**config.mk**
```make
export PLATFORM = ihp-sg13g2
export DESIGN_NAME = mag_comparator
export DESIGN_NICKNAME = d
export VERILOG_FILES = /design/src/rtl/cmp_pkg.sv /design/src/rtl/cmp_slice.sv /design/src/rtl/mag_comparator.sv
export SDC_FILE = /design/constraint.sdc
export NUM_CORES = 1
export LEC_CHECK = 0
export ABC_AREA = 1
export ABC_CLOCK_PERIOD_IN_PS = 1700
export BUFFER_PORTS_ARGS = -buffer_cell sg13g2_buf_1
export CORE_AREA = 18 18 81 84
export CTS_CLUSTER_SIZE = 6
export DETAILED_ROUTE_END_ITERATION = 16
export DIE_AREA = 0 0 99 102
export PLACE_DENSITY_LB_ADDON = 0.3
export SYNTH_ARGS = -nofsm -noshare
export SYNTH_HDL_FRONTEND = slang
export SYNTH_HIERARCHICAL = 1
export SYNTH_SLANG_ARGS = --single-unit
export TNS_END_PERCENT = 20
```
**constraint.sdc**
```tcl
create_clock -name clk -period 1.7 [get_ports clk]
set_input_delay 0.34 -clock clk [delete_from_list [all_inputs] [get_ports clk]]
set_output_delay 0.34 -clock clk [all_outputs]
set_load 0.01 [all_outputs]
```
**src/rtl/cmp_pkg.sv**
```systemverilog
// Shared types and constants for the registered magnitude comparator.
// The result triple is one-hot whenever it qualifies a valid compare.
package cmp_pkg;

   localparam int DEFAULT_WIDTH     = 4;
   localparam int DEFAULT_CASCADE_W = 4;

   typedef struct packed {
      logic eq;
      logic gt;
      logic lt;
   } cmp_res_t;

   localparam cmp_res_t RES_EQ = 3'b100;
   localparam cmp_res_t RES_GT = 3'b010;
   localparam cmp_res_t RES_LT = 3'b001;

endpackage

```
**src/rtl/cmp_slice.sv**
```systemverilog
// Combinational CASCADE_W-bit magnitude compare with cascade in/out.
// An upstream decision (not eq) passes straight through; otherwise the first differing bit decides.
module cmp_slice
   import cmp_pkg::*;
#(
   parameter int CASCADE_W = DEFAULT_CASCADE_W
) (
   input  logic [CASCADE_W-1:0] a_i,
   input  logic [CASCADE_W-1:0] b_i,
   input  cmp_res_t             casc_i,
   output cmp_res_t             casc_o
);

   cmp_res_t res;

   always_comb begin
      res = casc_i;
      if (casc_i.eq) begin
         res = RES_EQ;
         for (int k = CASCADE_W - 1; k >= 0; k--) begin
            if (res.eq && (a_i[k] != b_i[k])) begin
               res = a_i[k] ? RES_GT : RES_LT;
            end
         end
      end
   end

   assign casc_o = res;

endmodule

```
**src/rtl/mag_comparator.sv**
```systemverilog
// Registered magnitude comparator: one-hot eq/gt/lt one cycle after in_valid,
// with optional two's-complement ordering selected per transaction.
module mag_comparator
   import cmp_pkg::*;
#(
   parameter int WIDTH     = DEFAULT_WIDTH,
   parameter int CASCADE_W = DEFAULT_CASCADE_W
) (
   input  logic             clk,
   input  logic             rst,
   input  logic             in_valid,
   input  logic [WIDTH-1:0] a,
   input  logic [WIDTH-1:0] b,
   input  logic             signed_mode,
   output logic             out_valid,
   output logic             eq,
   output logic             gt,
   output logic             lt
);

   localparam int NSLICE = WIDTH / CASCADE_W;

   if ((WIDTH < 1) || (WIDTH > 32) || ((WIDTH % CASCADE_W) != 0)) begin : g_bad_cfg
      $error("mag_comparator: WIDTH must be 1..32 and a multiple of CASCADE_W");
   end

   logic [WIDTH-1:0] a_adj;
   logic [WIDTH-1:0] b_adj;
   cmp_res_t         res_d;
   cmp_res_t         res_q;
   logic             valid_q;

   // Inverting both sign bits maps two's-complement order onto unsigned order; eq is unaffected.
   always_comb begin
      a_adj = a;
      b_adj = b;
      if (signed_mode) begin
         a_adj[WIDTH-1] = ~a[WIDTH-1];
         b_adj[WIDTH-1] = ~b[WIDTH-1];
      end
   end

   for (genvar i = 0; i < NSLICE; i++) begin : g_slice
      cmp_res_t casc_in;
      cmp_res_t casc_out;

      if (i == NSLICE - 1) begin : g_seed
         assign casc_in = RES_EQ;
      end else begin : g_link
         assign casc_in = g_slice[i+1].casc_out;
      end

      cmp_slice #(
         .CASCADE_W (CASCADE_W)
      ) u_slice (
         .a_i    (a_adj[i*CASCADE_W +: CASCADE_W]),
         .b_i    (b_adj[i*CASCADE_W +: CASCADE_W]),
         .casc_i (casc_in),
         .casc_o (casc_out)
      );
   end

   assign res_d = g_slice[0].casc_out;

   // Flags hold across idle cycles; only reset clears them.
   always_ff @(posedge clk) begin
      if (rst) begin
         valid_q <= 1'b0;
         res_q   <= '0;
      end else begin
         valid_q <= in_valid;
         if (in_valid) begin
            res_q <= res_d;
         end
      end
   end

   assign out_valid = valid_q;
   assign eq        = res_q.eq;
   assign gt        = res_q.gt;
   assign lt        = res_q.lt;

endmodule

```
==> Word level (Yosys, flattened, before mapping) <==
Cells that the tools add are included.
{ "classes": {"eq_ne": 4, "muxes": 10, "bitwise_logic": 2, "reduce_logical": 3} }
{ "ops": {"columns": ["op", "count"], "rows": [
  ["two-way mux 3 bit", 4],
  ["two-way mux 2 bit", 4],
  ["inequality test 1 bit", 4],
  ["logical AND 1 bit", 3],
  ["two-way mux 1 bit", 2],
  ["NOT 1 bit", 2]
]} }
{ "totals": {"reg_bits": 4, "output_inout_bits": 4} }

==> Logic depth before layout (Yosys ltp) <==
{ "depth": {"ltp_word": 10, "ltp_mapped": 12, "mapped_depth_nobuf": 12} }

==> Cells and area by module <==
The synthesis kept the hierarchy.
{ "modules_own_cells": {"columns": ["module", "instances", "cells_each", "area_each_um2", "seq_area_each_um2"], "rows": [
  ["mag_comparator", 1, 29, 411.9, 196.0],
  ["cmp_slice", 1, 38, 321.1, 0.0]
]} }

==> Worst setup path before layout <==
Ideal clock, no wire load.
{ "synth_timing": {"path_kind": "input to register", "from": "input signed_mode", "to": "register res_q, in the netlist lt", "setup_ps": 119, "t_arrival_ps": 999, "required_ps": 1581, "setup_slack_ps": 582, "stages": 10, "path_buffers": 0, "path_cell_list": "xor2_1 -> xnor2_1 -> nand2_1 -> nor3_1 -> nor2b_1 -> nand2_1 -> inv_1 -> nand2_1 -> nand2_1 -> nor2b_2"} }
{ "synth_rtl": {"columns": ["item", "line", "source"], "rows": [
  ["start: declaration", "mag_comparator.sv:14", "input logic signed_mode,"],
  ["end signal: assignment", "mag_comparator.sv:73", "res_q <= res_d;"],
  ["end: declaration", "mag_comparator.sv:30", "cmp_res_t res_q;"]
]} }

==> qor.yml <==
fin_crit_sh_pct: 67.6
ff2ff_path_depth: 3
wl_metal4_um: 0
setup_slack_ns: 0.550
cts_setup_buffers: 0
syn_avg_cell_area_um2: 10.9
ys_types: 18
area_growth_pct: 27.5
initial_utilization_pct: 18.3
dpl-instance-area_um2: 907
top_layer: "Metal3"
p_leak_uw: 0.190
die-area_um2: 10100
clock.fmax_ghz: 0.870
final_nets: 108
die_h_um: 102
finalWeightedCongestion: 0.493
syn_area_um2: 733
routedWlPerCell_um: 12.7
final.setup_skew_ns: 0
min-delay-start: "rst"
cts_resized: 0
r2r-start: "eq"
timing.rr.end: "eq"
finalHoldViolCount: 0
setup_violations: 0
cp-startpoint: "signed_mode"
drv_slew: 0
drv_fanout: 0
metal3_length_um: 599
synth_cells: 67
antenna_left: 0
die_w_um: 99
rows: 17
h-tree-depth: 1
root_buffer: "buf_2"
route.detailed.drc: 0
endpoint_kind: "flop"
r2r_setup_slack_ns: 1.25
tns_ns: 0
place_hpwl_mm: 1.10
hold_depth: 2
grt_setup_unrepaired: "no"
dr.pass1.iters: 4
cp_data_arrival_time_ns: 1.17
cp_max_fo: 4
pin_count: 16
path_clk_slew_ns: 0.03
stdcell_area_um2: 934
critPathLaunchType: "input pin"
path_class: "input pin to flop"
grt_usage_pct: 1.88
period_needed_ns: 1.15
yosys_warnings: 4
tightest_slew_ns: 0.184
wl_metal2_um: 595
drive_above_1_share_pct: 14.9
numCtsBuffers: 3
grt_start_max_net_pins: 5
ys_seq_area_share_pct: 26.7
cts.sinks: 4
ys_ff_latch: 4
vias: 388
synth.largest_area_cell: "dfrbpq_1"
drv_cap: 0
nWellTaps: 0
synth_ff_type: "dfrbpq_1"
max-slew-margin-rel_pct: 92.7
cts_buffer_depth: 2
hold_end: "out_valid"
grt_antenna_before_repair: 0
wl_mm: 1.19
clk_latency_ns: 0.13
grt_overflow: 0
synth_top_area_share_pct: 26.7
peakVddDrop_mv: 0.740
pwr_density_cell_nw_per_um2: 276
place_ws_ns: 0.410
grt_pass1_wl_mm: 2.11
status: "finished, final reports clean"
hold_path.class: "input pin to flop"
cts_tree: "done"
synth_area_leaders: "dfrbpq_1, nand2_1, inv_1"
port_buffers: 15
first_global_vias: 425
diodes: 0
drt_iter0_markers: 18
core_um2: 4010
required_ns: 1.72
postCtsHoldBufs: 0
routed_via_density: 4.13
[worst max path at each step]
| stage | cells after the start | to | slack (ns) |
|---|---|---|---|
| after floorplan | 10 | lt | 0.58 |
| after global placement | 11 | lt | 0.42 |
| after detailed placement | 11 | lt | 0.41 |
| after CTS | 11 | lt | 0.55 |
| after global routing | 11 | lt | 0.40 |
| final | 11 | lt | 0.55 |
[area by class of cell]
cell class | instances | area (um^2)
fill | 310 | 3080
multi-input combinational | 47 | 437
tie | 11 | 79.8
inverter | 14 | 85.3
clock buffer | 3 | 27.2
sequential | 4 | 196
timing repair buffer | 15 | 109
[metal layers]
metal | vias to the layer above | global-route usage, %
Metal1 | 242 | -
Metal2 | 146 | 4.47
Metal3 | 0 | 3.16
Metal4 | 0 | 0
Metal5 | - | 0
[synth_stat cells (2+ instances only)]
cell	n
nand2_1	18
inv_1	11
nand3_1	6
nor2_1	5
dfrbpq_1	4
nand2_2	4
nor2b_2	3
xnor2_1	3
xor2_1	3
inv_2	2
[where the power goes]
group | internal [uW] | total [uW] | switching, uW
Clock | 34.4 | 57.2 | 22.7
Sequential | 134 | 135 | 1.24
Combinational | 29.1 | 64.9 | 35.9
[layout by cell type, fill, tap and decap left out]
| master | count |
|---|---|
| o21ai_1 | 1 |
| nand2b_1 | 1 |
| tielo | 2 |
| inv_1 | 11 |
| tiehi | 9 |
| nor2_2 | 1 |
| buf_2 | 3 |
| nand2_2 | 4 |
| nand2_1 | 18 |
| xnor2_1 | 3 |
| nand3_1 | 6 |
| nor3_1 | 1 |
| nor2_1 | 5 |
| buf_1 | 15 |
| xor2_1 | 3 |
| dfrbpq_1 | 4 |
| nor2b_1 | 1 |
| inv_2 | 2 |
| nor2b_2 | 3 |
| inv_4 | 1 |
[per-stage QoR]
stage                     total power (uW)  instances  hold WS [ns]  utilization, %
after floorplan                        184         76         0.362               -
after global placement                 201         91         0.348            22.6
after detailed placement               202         91         0.354            22.6
after CTS                              259         94         0.352            23.3
after global routing                   277         94         0.355            23.3
final                                  258         94         0.348            23.3
[logic make-up after synthesis]
| family | count (synthesis) | synth area share, % |
|---|---|---|
| AO/OA/AOI/OAI | 1 | 1.24 |
| XOR/XNOR | 6 | 11.9 |
| buffers and inverters | 14 | 11.6 |
| flip-flops | 4 | 26.7 |
| other | 2 | 1.98 |
| AND/OR/NAND/NOR | 40 | 46.5 |
[critical path, stage by stage]
cell and delay (ns):
buf_1 0.07, xor2_1 0.20, xnor2_1 0.15, nand2_1 0.07, nor3_1 0.09, nor2b_1 0.05, nand2_1 0.03, inv_1 0.03
nand2_1 0.03, nand2_1 0.06, nor2b_2 0.04
[registers in the layout, summed over array words and instances (netlist names)]
signal     count
out_valid      1
lt             1
gt             1
eq             1
Power figures use the tool's default switching activity.
